### src/rtl/pipe_reg_chain_pkg.sv
// Shared constants for the inter-stage pipeline registers.
package pipe_reg_chain_pkg;

    // Defaults for a generic chain instance
    localparam int unsigned DEF_WIDTH = 32;
    localparam int unsigned DEF_DEPTH = 2;
    localparam logic [DEF_WIDTH-1:0] DEF_RESET_VAL = '0;

    // Payload widths of the KGP_RISC inter-stage registers
    localparam int unsigned IF_ID_W  = 64;
    localparam int unsigned ID_EX_W  = 128;
    localparam int unsigned EX_MEM_W = 72;

    // Width of an occupancy counter able to hold 0..depth
    function automatic int unsigned cnt_w(input int unsigned depth);
        return $clog2(depth + 1);
    endfunction

endpackage

### src/rtl/pipe_reg_chain_if.sv
// Handshake bundle between an upstream producer, the register chain and a downstream consumer.
interface pipe_reg_chain_if
    import pipe_reg_chain_pkg::*;
#(
    parameter int unsigned WIDTH = DEF_WIDTH,
    parameter int unsigned DEPTH = DEF_DEPTH
);

    localparam int unsigned CW = cnt_w(DEPTH);

    logic             flush;
    logic             in_valid;
    logic             in_ready;
    logic [WIDTH-1:0] in_data;
    logic             out_valid;
    logic             out_ready;
    logic [WIDTH-1:0] out_data;
    logic [CW-1:0]    count;

    // Environment side: produces input words, consumes output words
    modport master (
        output flush, in_valid, in_data, out_ready,
        input  in_ready, out_valid, out_data, count
    );

    // Chain side
    modport slave (
        input  flush, in_valid, in_data, out_ready,
        output in_ready, out_valid, out_data, count
    );

endinterface

### src/rtl/pipe_reg_chain_stage.sv
// One elastic pipeline stage: a data register plus its valid flop.
module pipe_reg_stage
    import pipe_reg_chain_pkg::*;
#(
    parameter int unsigned      WIDTH     = DEF_WIDTH,
    parameter logic [WIDTH-1:0] RESET_VAL = WIDTH'(DEF_RESET_VAL)
) (
    input  logic             clk,
    input  logic             rst,
    input  logic             load,
    input  logic             flush,
    input  logic             in_valid,
    input  logic [WIDTH-1:0] in_data,
    output logic             valid,
    output logic [WIDTH-1:0] data
);

    // Valid bit: cleared by flush, otherwise follows the upstream valid when loading
    always_ff @(posedge clk or posedge rst) begin
        if (rst) begin
            valid <= 1'b0;
        end else if (flush) begin
            valid <= 1'b0;
        end else if (load) begin
            valid <= in_valid;
        end
    end

    // Data only captures real words; bubbles and flushes leave it untouched
    always_ff @(posedge clk or posedge rst) begin
        if (rst) begin
            data <= RESET_VAL;
        end else if (load && in_valid && !flush) begin
            data <= in_data;
        end
    end

endmodule

### src/rtl/pipe_reg_chain.sv
// Elastic pipeline register chain with bubble collapsing, flush and occupancy count.
module pipe_reg_chain
    import pipe_reg_chain_pkg::*;
#(
    parameter int unsigned      WIDTH     = DEF_WIDTH,
    parameter int unsigned      DEPTH     = DEF_DEPTH,
    parameter logic [WIDTH-1:0] RESET_VAL = WIDTH'(DEF_RESET_VAL)
) (
    input  logic             clk,
    input  logic             rst,
    pipe_reg_chain_if.slave  bus
);

    localparam int unsigned CW = cnt_w(DEPTH);

    logic [DEPTH-1:0] vld;
    logic [WIDTH-1:0] dat [DEPTH];
    logic [DEPTH-1:0] rdy;
    logic [CW-1:0]    cnt;

    // Ready ripples from the output back to the input so any bubble is filled at once
    always_comb begin
        logic r;
        r   = bus.out_ready;
        rdy = '0;
        for (int i = int'(DEPTH) - 1; i >= 0; i--) begin
            r      = ~vld[i] | r;
            rdy[i] = r;
        end
    end

    // Stage instances; stage 0 faces the producer
    for (genvar g = 0; g < DEPTH; g++) begin : g_stage
        logic             s_valid_in;
        logic [WIDTH-1:0] s_data_in;

        if (g == 0) begin : g_head
            assign s_valid_in = bus.in_valid & ~bus.flush;
            assign s_data_in  = bus.in_data;
        end else begin : g_body
            assign s_valid_in = vld[g-1];
            assign s_data_in  = dat[g-1];
        end

        pipe_reg_stage #(
            .WIDTH     (WIDTH),
            .RESET_VAL (RESET_VAL)
        ) u_stage (
            .clk      (clk),
            .rst      (rst),
            .load     (rdy[g]),
            .flush    (bus.flush),
            .in_valid (s_valid_in),
            .in_data  (s_data_in),
            .valid    (vld[g]),
            .data     (dat[g])
        );
    end

    // Occupancy is the popcount of the valid vector
    always_comb begin
        cnt = '0;
        for (int unsigned i = 0; i < DEPTH; i++) begin
            cnt = cnt + CW'(vld[i]);
        end
    end

    assign bus.in_ready  = rdy[0] & ~bus.flush;
    assign bus.out_valid = vld[DEPTH-1];
    assign bus.out_data  = dat[DEPTH-1];
    assign bus.count     = cnt;

endmodule

### src/flat_wrapper.sv
// flat-port wrapper written by rule: the top's interface ports become plain ports
module pipe_reg_chain_flat import pipe_reg_chain_pkg::*;
#(
    parameter int unsigned      WIDTH     = DEF_WIDTH,
    parameter int unsigned      DEPTH     = DEF_DEPTH,
    parameter logic [WIDTH-1:0] RESET_VAL = WIDTH'(DEF_RESET_VAL)
)
  (clk, rst, bus_flush, bus_in_valid, bus_in_data, bus_out_ready, bus_in_ready, bus_out_valid, bus_out_data, bus_count);
  pipe_reg_chain_if #(.WIDTH(WIDTH), .DEPTH(DEPTH)) bus_i ();
  input  logic clk;
  input  logic rst;
  input wire logic [$bits(bus_i.flush)-1:0] bus_flush;
  input wire logic [$bits(bus_i.in_valid)-1:0] bus_in_valid;
  input wire logic [$bits(bus_i.in_data)-1:0] bus_in_data;
  input wire logic [$bits(bus_i.out_ready)-1:0] bus_out_ready;
  output wire logic [$bits(bus_i.in_ready)-1:0] bus_in_ready;
  output wire logic [$bits(bus_i.out_valid)-1:0] bus_out_valid;
  output wire logic [$bits(bus_i.out_data)-1:0] bus_out_data;
  output wire logic [$bits(bus_i.count)-1:0] bus_count;
  assign bus_i.flush = bus_flush;
  assign bus_i.in_valid = bus_in_valid;
  assign bus_i.in_data = bus_in_data;
  assign bus_i.out_ready = bus_out_ready;
  assign bus_in_ready = bus_i.in_ready;
  assign bus_out_valid = bus_i.out_valid;
  assign bus_out_data = bus_i.out_data;
  assign bus_count = bus_i.count;
  pipe_reg_chain #(.WIDTH(WIDTH), .DEPTH(DEPTH), .RESET_VAL(RESET_VAL)) u_core (.clk(clk), .rst(rst), .bus(bus_i));
endmodule
### config.mk
export PLATFORM = asap7
export DESIGN_NAME = pipe_reg_chain_flat
export DESIGN_NICKNAME = d
export VERILOG_FILES = /design/src/rtl/pipe_reg_chain_pkg.sv /design/src/rtl/pipe_reg_chain_if.sv /design/src/rtl/pipe_reg_chain_stage.sv /design/src/rtl/pipe_reg_chain.sv /design/src/flat_wrapper.sv
export SDC_FILE = /design/constraint.sdc
export NUM_CORES = 1
export LEC_CHECK = 0
export BUFFER_PORTS_ARGS = -buffer_cell BUFx3_ASAP7_75t_R
export CORE_MARGIN = 1
export CORE_UTILIZATION = 23
export CORNER = BC
export CTS_CLUSTER_DIAMETER = 30
export DETAILED_ROUTE_END_ITERATION = 7
export MAX_ROUTING_LAYER = M5
export SKIP_CTS_REPAIR_TIMING = 1
export SYNTH_ARGS = -nofsm -noshare
export SYNTH_HDL_FRONTEND = slang
export SYNTH_SLANG_ARGS = --single-unit
### constraint.sdc
# times in ps, capacitances in fF
create_clock -name clk -period 130 [get_ports clk]
set_input_delay 13 -clock clk [delete_from_list [all_inputs] [get_ports clk]]
set_output_delay 13 -clock clk [all_outputs]
set_load 1 [all_outputs]
==> results of run 1 <==
## path summary, 6_finish.rpt
path,from,slack [ps],cells after the start,to
max,u_core.g_stage[0].u_stage.valid,-55,5,bus_in_ready
min,bus_in_data[9],4,5,u_core.g_stage[0].u_stage.data[9]
max reg2reg,u_core.g_stage[0].u_stage.valid,-49,7,u_core.g_stage[0].u_stage.data[5]
min reg2reg,u_core.g_stage[0].u_stage.data[28],38,1,u_core.g_stage[0].u_stage.data[28]
max in group asynchronous,rst,99,5,u_core.g_stage[1].u_stage.data[6]
min in group asynchronous,rst,7,5,u_core.g_stage[0].u_stage.data[18]
## synthesized netlist by cell type
cell type    number  share of area
OR3x1             2         0.0038
NAND2x2           1         0.0031
AOI21x1          33          0.083
BUFx2             9          0.014
OR2x2             1         0.0019
AND2x2            1         0.0019
AND3x1           64           0.12
DFFASRHQNx1      66           0.54
TIEHIx1           1        0.00094
AOI22x1          32           0.10
NOR2x1            2         0.0038
BUFx6f            7          0.022
INVx1            68          0.064
XOR2x2            1         0.0034
BUFx12f           3          0.017
OA21x2            1         0.0022
BUFx3             8          0.015
NOR3x2            1         0.0063
## cells by family (layout without fill, tap and decap cells)
logic type / Yosys count / after routing / synth area share
buffers and inverters: 95 / 259 / 0.132
AND/OR/NAND/NOR: 72 / 72 / 0.141
AO/OA/AOI/OAI: 66 / 66 / 0.185
flip-flops: 66 / 66 / 0.538
other: 1 / 66 / 0.000940
XOR/XNOR: 1 / 1 / 0.00345
## routing by layer
metal	track usage	vias up	routed length [um]
M7	-	-	0
M6	-	0	0
M5	0.0168	0	42
M4	0.0205	45	85
M3	0.0963	202	533
M2	0.104	1920	393
M1	-	1356	-
## sequential cells by signal, indices dropped and copies added (netlist names)
signal and count:
u_core.g_stage.u_stage.data 64, u_core.g_stage.u_stage.valid 2
## where the power goes
group	total [mW]	leakage (nW)	switching (mW)	internal [mW]
clock	0.528	1.20	0.300	0.228
combinational	0.634	27.6	0.266	0.368
sequential	0.951	8.18	0.0893	0.862
## critical path, stage by stage (launching register included)
cell	delay, ps
DFFASRHQNx1	45
BUFx6f	16
OR3x1	22
BUFx3	17
AND2x4	14
BUFx6f	11
## final cells by class
| cell class | instances | area, um^2 | area share |
|---|---|---|---|
| tap | 104 | 3.03 | 0.0451 |
| clock buffer | 10 | 1.09 | 0.0163 |
| inverter | 68 | 3.02 | 0.0449 |
| clock inverter | 6 | 0.496 | 0.00737 |
| sequential | 66 | 25.0 | 0.372 |
| timing repair buffer | 175 | 16.1 | 0.240 |
| tie | 66 | 2.89 | 0.0429 |
| multi-input combinational | 139 | 15.6 | 0.231 |
## metrics by stage
| stage | power (mW) | setup WS [ps] |
|---|---|---|
| 3_5_place_dp | 1.46 | -25.7 |
| 5_1_grt | 2.19 | -60.3 |
| 4_1_cts | 1.97 | -62.5 |
| 3_3_place_gp | 1.45 | -21.7 |
| 6_report | 2.11 | -55.0 |
| 2_1_floorplan | 1.26 | -16.3 |
==> qor.yml, run 1 <==
fin_nets: 562
grtUsageTotal: 0.0631
fin_ws_ps: -55.0
clk_pin_slew_worst_paths_ps: 19
finalCritPeriodShare: 1.42
grt_pass1_vias: 3093
dpl.hpwl_um: 787
leakagePower_nw: 37.0
syn_avg_cell_area_um2: 0.155
numCtsBuffers: 9
dpl.cell_count: 540
wl_um: 1060
drv_slew: 0
drtAntennaViolNets: 0
die_w_um: 16.2
syn_to_final_growth_pct: 44.5
status: "finished with violations"
start_util: 0.234
insertion_delay_ps: 47
drc_errors: 0
avgRoutedWirePerCell_um: 1.66
layout_common_cells: "116 x BUFx3, 66 x INVx1, 66 x DFFASRHQNx1, 66 x TIEHIx1, 64 x AND3x1"
grt-ovfl-total: 0
dr_total_vias: 3523
setup-tns-final_ps: -2959
crit_required_ps: 117
skew_ps: 3.25
period_minus_slack_ps: 185
yosys_warnings: 1
grt_setup_unrepaired: "true"
avgViaCountPerCell: 5.56
die_y_um: 16.2
ys_seq_area_frac: 0.538
relSlewSlack: 0.763
hold_violations: 0
cts_sinks: 66
syn_area_um2: 46.5
post_dp_cell_area_um2: 58.5
grt_max_degree: 41
dr.pass1.iters: 4
worst_pin_slew_ps: 75.9
drt_iter0_markers: 61
final_area_um2: 67.2
io_buffers: 72
violations: "negative setup slack"
cts_htree_levels: 3
core_um2: 199
drv_cap: 0
io_pins: 73
final_common_cell: "BUFx3"
crit_fanout: 4
cts_tree: "built"
synthCells: 301
cp.arrival_ps: 172
grt_first_pass_wirelength_um: 1590
utilization: 0.339
dieArea_um2: 263
stdcell_count: 634
worst_setup_path_end_kind: "output pin"
diodes: 0
synth.distinct_cells: 18
drive_above_1_share: 0.379
routabilityCongestion: 0.561
path_class: "reg2out"
fillerInstances: 958
cp-start-kind: "flop"
maxClockFrequency_ghz: 5.40
synth-seq-cells: 66
peakVddDrop_mv: 6.60
std_cell_rows: 52
setup_viol: 70
powerDensity_nw_per_um2: 31400
whs_ps: 4.23
worstHoldPathType: "in2reg"
root_buffer: "BUFx4"
clk_path_buf_depth: 2
Note: power is estimated with default switching activity, not from simulation.
==> run 2: changes to the inputs <==
--- a/config.mk
+++ b/config.mk
@@ -5,6 +5,7 @@
 export SDC_FILE = /design/constraint.sdc
 export NUM_CORES = 1
 export LEC_CHECK = 0
+export ABC_AREA = 1
 export BUFFER_PORTS_ARGS = -buffer_cell BUFx3_ASAP7_75t_R
 export CORE_MARGIN = 1
 export CORE_UTILIZATION = 23
==> qor.yml, run 2 <==
status: "finished with violations"
violations: "negative setup slack"
cts_sinks: 66  # unchanged
dr_total_vias: 4060  # +15%
finalCritPeriodShare: 1.38  # -0.0428
reg2reg_slack_ps: -34  # +15 ps
worst_pin_slew_ps: 60.5  # -15.4 ps
core_um2: 225  # +13%
synthTopCellsByArea: "DFFASRHQNx1 47%, NAND3x1 9.7%, AOI21x1 7.0%"
path_cells: "NOR3x1 > BUFx6f > NOR2x2 > BUFx3"
yosys_warnings: 1  # unchanged
synth-seq-cells: 66  # unchanged
slowest_stage: "DFFASRHQNx1"
async_flop_share: 1.00  # unchanged
fin_nets: 679  # +21%
powerDensity_nw_per_um2: 28200  # -10%
worst_setup_path_end_kind: "output pin"
synth_area_leader_cell: "DFFASRHQNx1"
dpl.hpwl_um: 836  # +6.2%
clk_path_buf_depth: 2  # unchanged
clk_pin_slew_worst_paths_ps: 20  # +2 ps
syn_avg_cell_area_um2: 0.145  # -6.3%
dpl.cell_count: 614  # +14%
io_pins: 73  # unchanged
grt-ovfl-total: 0  # unchanged
fin_ws_ps: -49.5  # +5.56 ps
synth_ff_type: "DFFASRHQNx1"
drive_above_1_share: 0.437  # +0.0582
m2_length_um: 478  # +22%
drv_slew: 0  # unchanged
synth.distinct_cells: 21  # +3
drc_errors: 0  # unchanged
drt_iter0_markers: 65  # +6.6%
grt_setup_unrepaired: "true"
die_w_um: 17.2  # +5.9%
largest_register: "u_core.g_stage.u_stage.data"
skew_ps: 3.29  # +0.0422 ps
std_cell_rows: 55  # +5.8%
largest_reg_flops: 64  # unchanged
critPathBufInv: 2  # -1
synth_top_area_frac: 0.472  # -0.0655
io_buffers: 72  # unchanged
cp-start-kind: "flop"
avgRoutedWirePerCell_um: 1.65  # -0.69%
synthCells: 366  # +22%
diodes: 0  # unchanged
m4_length_um: 92  # +8.2%
layout_common_cells: "119 x BUFx3, 78 x BUFx2, 66 x DFFASRHQNx1, 66 x TIEHIx1, 48 x INVx1"
slowest_delay_ps: 55  # +10 ps
setup-tns-final_ps: -2062  # +896 ps
insertion_delay_ps: 48  # about the same
top_layer: "M5"
synthTopCellsByCount: "67 x INVx1, 66 x DFFASRHQNx1, 35 x NOR2x1"
syn_to_final_growth_pct: 52.5
setup_viol: 69  # -1.4%
avgViaCountPerCell: 5.36  # -3.5%
path_delay_family: "flip-flops"
drtAntennaViolNets: 0  # unchanged
root_buffer: "BUFx4"
numCtsBuffers: 9  # unchanged
cts_tree: "built"
cts_htree_levels: 3  # unchanged
routabilityCongestion: 0.560  # -0.12%
leakagePower_nw: 44.7  # +21%
cp.arrival_ps: 166  # -6 ps
crit_required_ps: 117  # about the same
grt_pass1_vias: 3475  # +12%
dr.pass1.iters: 4  # unchanged
crit_fanout: 3  # -1
path_class: "reg2out"
synth.most_common_cell: "INVx1"
drv_cap: 0  # unchanged
stdcell_count: 757  # +19%
start_util: 0.236  # +0.00175
worstHoldPathType: "in2reg"
hold_violations: 0  # unchanged
route.m3.wl_um: 622  # +17%
dieArea_um2: 295  # +12%
final_common_cell: "BUFx3"
die_y_um: 17.2  # +5.9%
grt_first_pass_wirelength_um: 1770  # +11%
wl_um: 1250  # +19%
ys_seq_area_frac: 0.472  # -0.0655
maxClockFrequency_ghz: 5.57  # +3.1%
grtUsageTotal: 0.0618  # -0.00137
relSlewSlack: 0.811  # +0.0480
reg.largest.list: "u_core.g_stage.u_stage.data (64), u_core.g_stage.u_stage.valid (2)"
syn_area_um2: 53.0  # +14%
grt_max_degree: 35  # -15%
peakVddDrop_mv: 6.40  # -3.1%
period_minus_slack_ps: 179  # -5.56 ps
run 2: cell count changes in the layout (fill, tap and decap cells not counted), sizes merged, moves of 2 or more:
cell and delta:
AND3 -32, NAND3 +32, OAI21 +32, INV +2, BUF +52, NOR2 +34, AOI22 -32, NAND2 +33
OR3 -2
run 2: cell type report:
type	count	area, um^2
Clock inverter	6	0.496
Timing Repair Buffer	227	21.0
Tap cell	110	3.21
Fill cell	1069	144
Inverter	70	3.41
Clock buffer	10	0.991
Multi-Input combinational cell	202	23.8
Sequential cell	66	25.0
Tie cell	66	2.89
run 2: where the power goes:
part | internal, mW | switching [mW] | leakage, nW
Clock | 0.203 | 0.312 | 1.09
Sequential | 0.822 | 0.0669 | 7.73
Combinational | 0.464 | 0.412 | 35.9
Total | 1.49 | 0.791 | 44.7
run 2: worst paths after layout:
| kind | startpoint | endpoint | cells past startpoint |
|---|---|---|---|
| setup / recovery | u_core.g_stage[1].u_stage.valid | bus_in_ready | 4 |
| hold / removal | bus_in_data[1] | u_core.g_stage[0].u_stage.data[1] | 5 |
| setup reg to reg | u_core.g_stage[0].u_stage.valid | u_core.g_stage[1].u_stage.data[20] | 6 |
| hold reg to reg | u_core.g_stage[0].u_stage.data[3] | u_core.g_stage[0].u_stage.data[3] | 3 |
| max in group asynchronous | rst | u_core.g_stage[0].u_stage.data[26] | 5 |
| min in group asynchronous | rst | u_core.g_stage[0].u_stage.data[8] | 5 |
run 2: stage by stage:
stage                     hold slack, ps  power (mW)  setup slack [ps]  instance area, um^2   util
final                               1.68        2.28             -49.5                 80.8  0.360
after global routing             -0.0776        2.37             -56.4                 80.8  0.360
after CTS                          -26.0        2.08             -64.3                 67.6  0.301
after detailed placement            29.1        1.57             -20.5                 66.1  0.295
after global placement              28.9        1.56             -17.9                 66.1  0.295
after floorplan                     16.3        1.34             -10.4                 56.7      -
run 2: worst min-delay path: cells and delay by family:
family | cells | cell delay (ps)
buffers and inverters | 3 | 35
AND/OR/NAND/NOR | 2 | 17
run 2: cells by family after synthesis:
| group | count (synthesis) | share of synthesized area |
|---|---|---|
| and+or+nand+nor | 135 | 0.272 |
| buffers and inverters | 97 | 0.108 |
| AOI/OAI and AO/OA | 66 | 0.144 |
| DFF | 66 | 0.472 |
| xor gates and xnor gates | 1 | 0.00303 |
| other | 1 | 0.000825 |
run 2: metal layers:
| layer | vias up | GRT usage |
|---|---|---|
| M6 | 0 | - |
| M5 | 0 | 0.0208 |
| M2 | 2227 | 0.0996 |
| M3 | 170 | 0.0883 |
| M1 | 1610 | - |
| M4 | 53 | 0.0258 |
| M7 | - | - |
==> run 3: changes to the inputs <==
--- a/config.mk
+++ b/config.mk
@@ -6,13 +6,15 @@
 export NUM_CORES = 1
 export LEC_CHECK = 0
 export ABC_AREA = 1
-export BUFFER_PORTS_ARGS = -buffer_cell BUFx3_ASAP7_75t_R
 export CORE_MARGIN = 1
 export CORE_UTILIZATION = 23
 export CORNER = BC
 export CTS_CLUSTER_DIAMETER = 30
 export DETAILED_ROUTE_END_ITERATION = 7
+export DONT_BUFFER_PORTS = 1
+export GPL_ROUTABILITY_DRIVEN = 0
 export MAX_ROUTING_LAYER = M5
+export SETUP_SLACK_MARGIN = 30.0
 export SKIP_CTS_REPAIR_TIMING = 1
 export SYNTH_ARGS = -nofsm -noshare
 export SYNTH_HDL_FRONTEND = slang
==> qor.yml, run 3 (synthesis gave the netlist of run 2 again) <==
syn_to_final_growth_pct: 45.3
wl_um: 1260  # +1.0%
slowest_delay_ps: 47  # -7 ps
finalCritPeriodShare: 1.27  # -0.110
worstHoldPathType: "in2reg"
drt_iter0_markers: 47  # -28%
clk_pin_slew_worst_paths_ps: 18  # -3 ps
period_minus_slack_ps: 165  # -14.4 ps
cts_tree: "built"
cp.arrival_ps: 152  # -14 ps
grt_max_degree: 29  # -17%
std_cell_rows: 55  # unchanged
cp-start-kind: "flop"
fin_nets: 621  # -8.5%
power_mw: 2.15  # -5.5%
drive_above_1_share: 0.402  # -0.0350
drv_slew: 0  # unchanged
largest_register: "u_core.g_stage.u_stage.data"
critPathBufInv: 2  # unchanged
slowest_stage: "DFFASRHQNx1"
holdCritStartpoint: "bus_out_ready"
violations: "negative setup slack"
grt-ovfl-total: 0  # unchanged
drc_errors: 0  # unchanged
die_w_um: 17.2  # unchanged
core_um2: 225  # unchanged
layout_common_cells: "114 x BUFx2, 66 x DFFASRHQNx1, 66 x TIEHIx1"
clk_path_buf_depth: 2  # unchanged
largest_reg_flops: 64  # unchanged
path_cells: "BUFx6f > BUFx3 > XOR2x2"
fin_ws_ps: -35.1  # +14.4 ps
powerDensity_nw_per_um2: 28000  # -0.90%
dieArea_um2: 295  # unchanged
io_buffers: 0  # -100%
hold_violations: 0  # unchanged
cts_sinks: 66  # unchanged
reg2reg_slack_ps: -33  # about the same
grt_setup_unrepaired: "true"
skew_ps: 2.97  # -0.325 ps
setup_viol: 69  # unchanged
setup-tns-final_ps: -1705  # +358 ps
maxClockFrequency_ghz: 6.06  # +8.7%
path_delay_family: "flip-flops"
drv_cap: 0  # unchanged
peakVddDrop_mv: 6.96  # +8.7%
die_y_um: 17.2  # unchanged
dr.pass1.iters: 3  # -1
final_common_cell: "BUFx2"
reg.largest.list: "u_core.g_stage.u_stage.data (64), u_core.g_stage.u_stage.valid (2)"
whs_ps: 0.660  # -1.02 ps
reg2reg_depth: 8  # +2
status: "finished with violations"
timing.rr.end: "u_core.g_stage[1].u_stage.data[29]"
path_class: "reg2out"
grt_first_pass_wirelength_um: 1730  # -2.2%
avgViaCountPerCell: 5.62  # +4.8%
avgRoutedWirePerCell_um: 1.81  # +9.4%
dr_total_vias: 3930  # -3.2%
drtAntennaViolNets: 0  # unchanged
insertion_delay_ps: 48  # about the same
crit_fanout: 3  # unchanged
cts_htree_levels: 3  # unchanged
crit_required_ps: 117  # about the same
dpl.hpwl_um: 826  # -1.3%
root_buffer: "BUFx4"
start_util: 0.236  # unchanged
diodes: 0  # unchanged
fillerInstances: 999  # -6.5%
hold_depth: 3  # -2
worst_setup_path_end_kind: "output pin"
io_pins: 73  # unchanged
numCtsBuffers: 9  # unchanged
worst_r2r_startpoint: "u_core.g_stage[1].u_stage.valid"
hold_end: "u_core.g_stage[0].u_stage.valid"
leakagePower_nw: 43.9  # -1.6%
worst_pin_slew_ps: 78.7  # +18.2 ps
relSlewSlack: 0.754  # -0.0568
grt_pass1_vias: 3023  # -13%
startpoint: "u_core.g_stage[0].u_stage.valid"
grtUsageTotal: 0.0611  # -0.000616
==> run 3: worst min-delay path, cell delays in order <==
cell    delay [ps]
BUFx2           15
NOR2x2          15
AO21x1          17
==> run 3: where the power goes <==
part / leakage, nW / internal [mW] / total, mW / switching, mW
Sequential: 7.73 / 0.822 / 0.896 / 0.0747
Combinational: 34.7 / 0.272 / 0.642 / 0.370
Clock: 1.49 / 0.301 / 0.614 / 0.313
==> run 3: layout make-up <==
class / instances / area [um^2] / share of cell area
Clock buffer: 12 / 1.46 / 0.0189
Clock inverter: 4 / 0.394 / 0.00511
Inverter: 70 / 3.69 / 0.0479
Multi-Input combinational cell: 202 / 23.4 / 0.304
Sequential cell: 66 / 25.0 / 0.325
Tap cell: 110 / 3.21 / 0.0416
Tie cell: 66 / 2.89 / 0.0375
Timing Repair Buffer: 168 / 16.8 / 0.218
Timing Repair inverter: 1 / 0.117 / 0.00151
==> run 3: per-stage QoR <==
step                cell area [um^2]  instances  utilization  worst slack (ps)
floorplan                       56.7        431            -             -10.4
global placement                59.3        539        0.264             -17.9
detailed placement              59.3        539        0.264             -19.4
CTS                             61.2        555        0.273             -60.9
global route                    77.0        699        0.343             -41.6
finish                          77.0        699        0.343             -35.1
==> run 3: worst max path at each step <==
stage | endpoint | slack [ps] | depth (start not counted)
2_1_floorplan | u_core.g_stage[0].u_stage.data[10] | -10 | 5
3_3_place_gp | u_core.g_stage[1].u_stage.data[13] | -18 | 4
3_5_place_dp | u_core.g_stage[1].u_stage.data[20] | -19 | 4
4_1_cts | bus_in_ready | -61 | 4
5_1_grt | bus_count[0] | -42 | 3
6_report | bus_count[0] | -35 | 3
==> run 3: per-layer routing <==
| metal | vias up | routed length [um] | track usage | share of wire |
|---|---|---|---|---|
| M6 | 0 | 0 | - | 0 |
| M3 | 211 | 622 | 0.0822 | 0.49 |
| M2 | 2169 | 473 | 0.102 | 0.37 |
| M5 | 0 | 56 | 0.0228 | 0.044 |
| M4 | 54 | 112 | 0.0270 | 0.089 |
| M7 | - | 0 | - | 0 |
| M1 | 1496 | - | - | - |
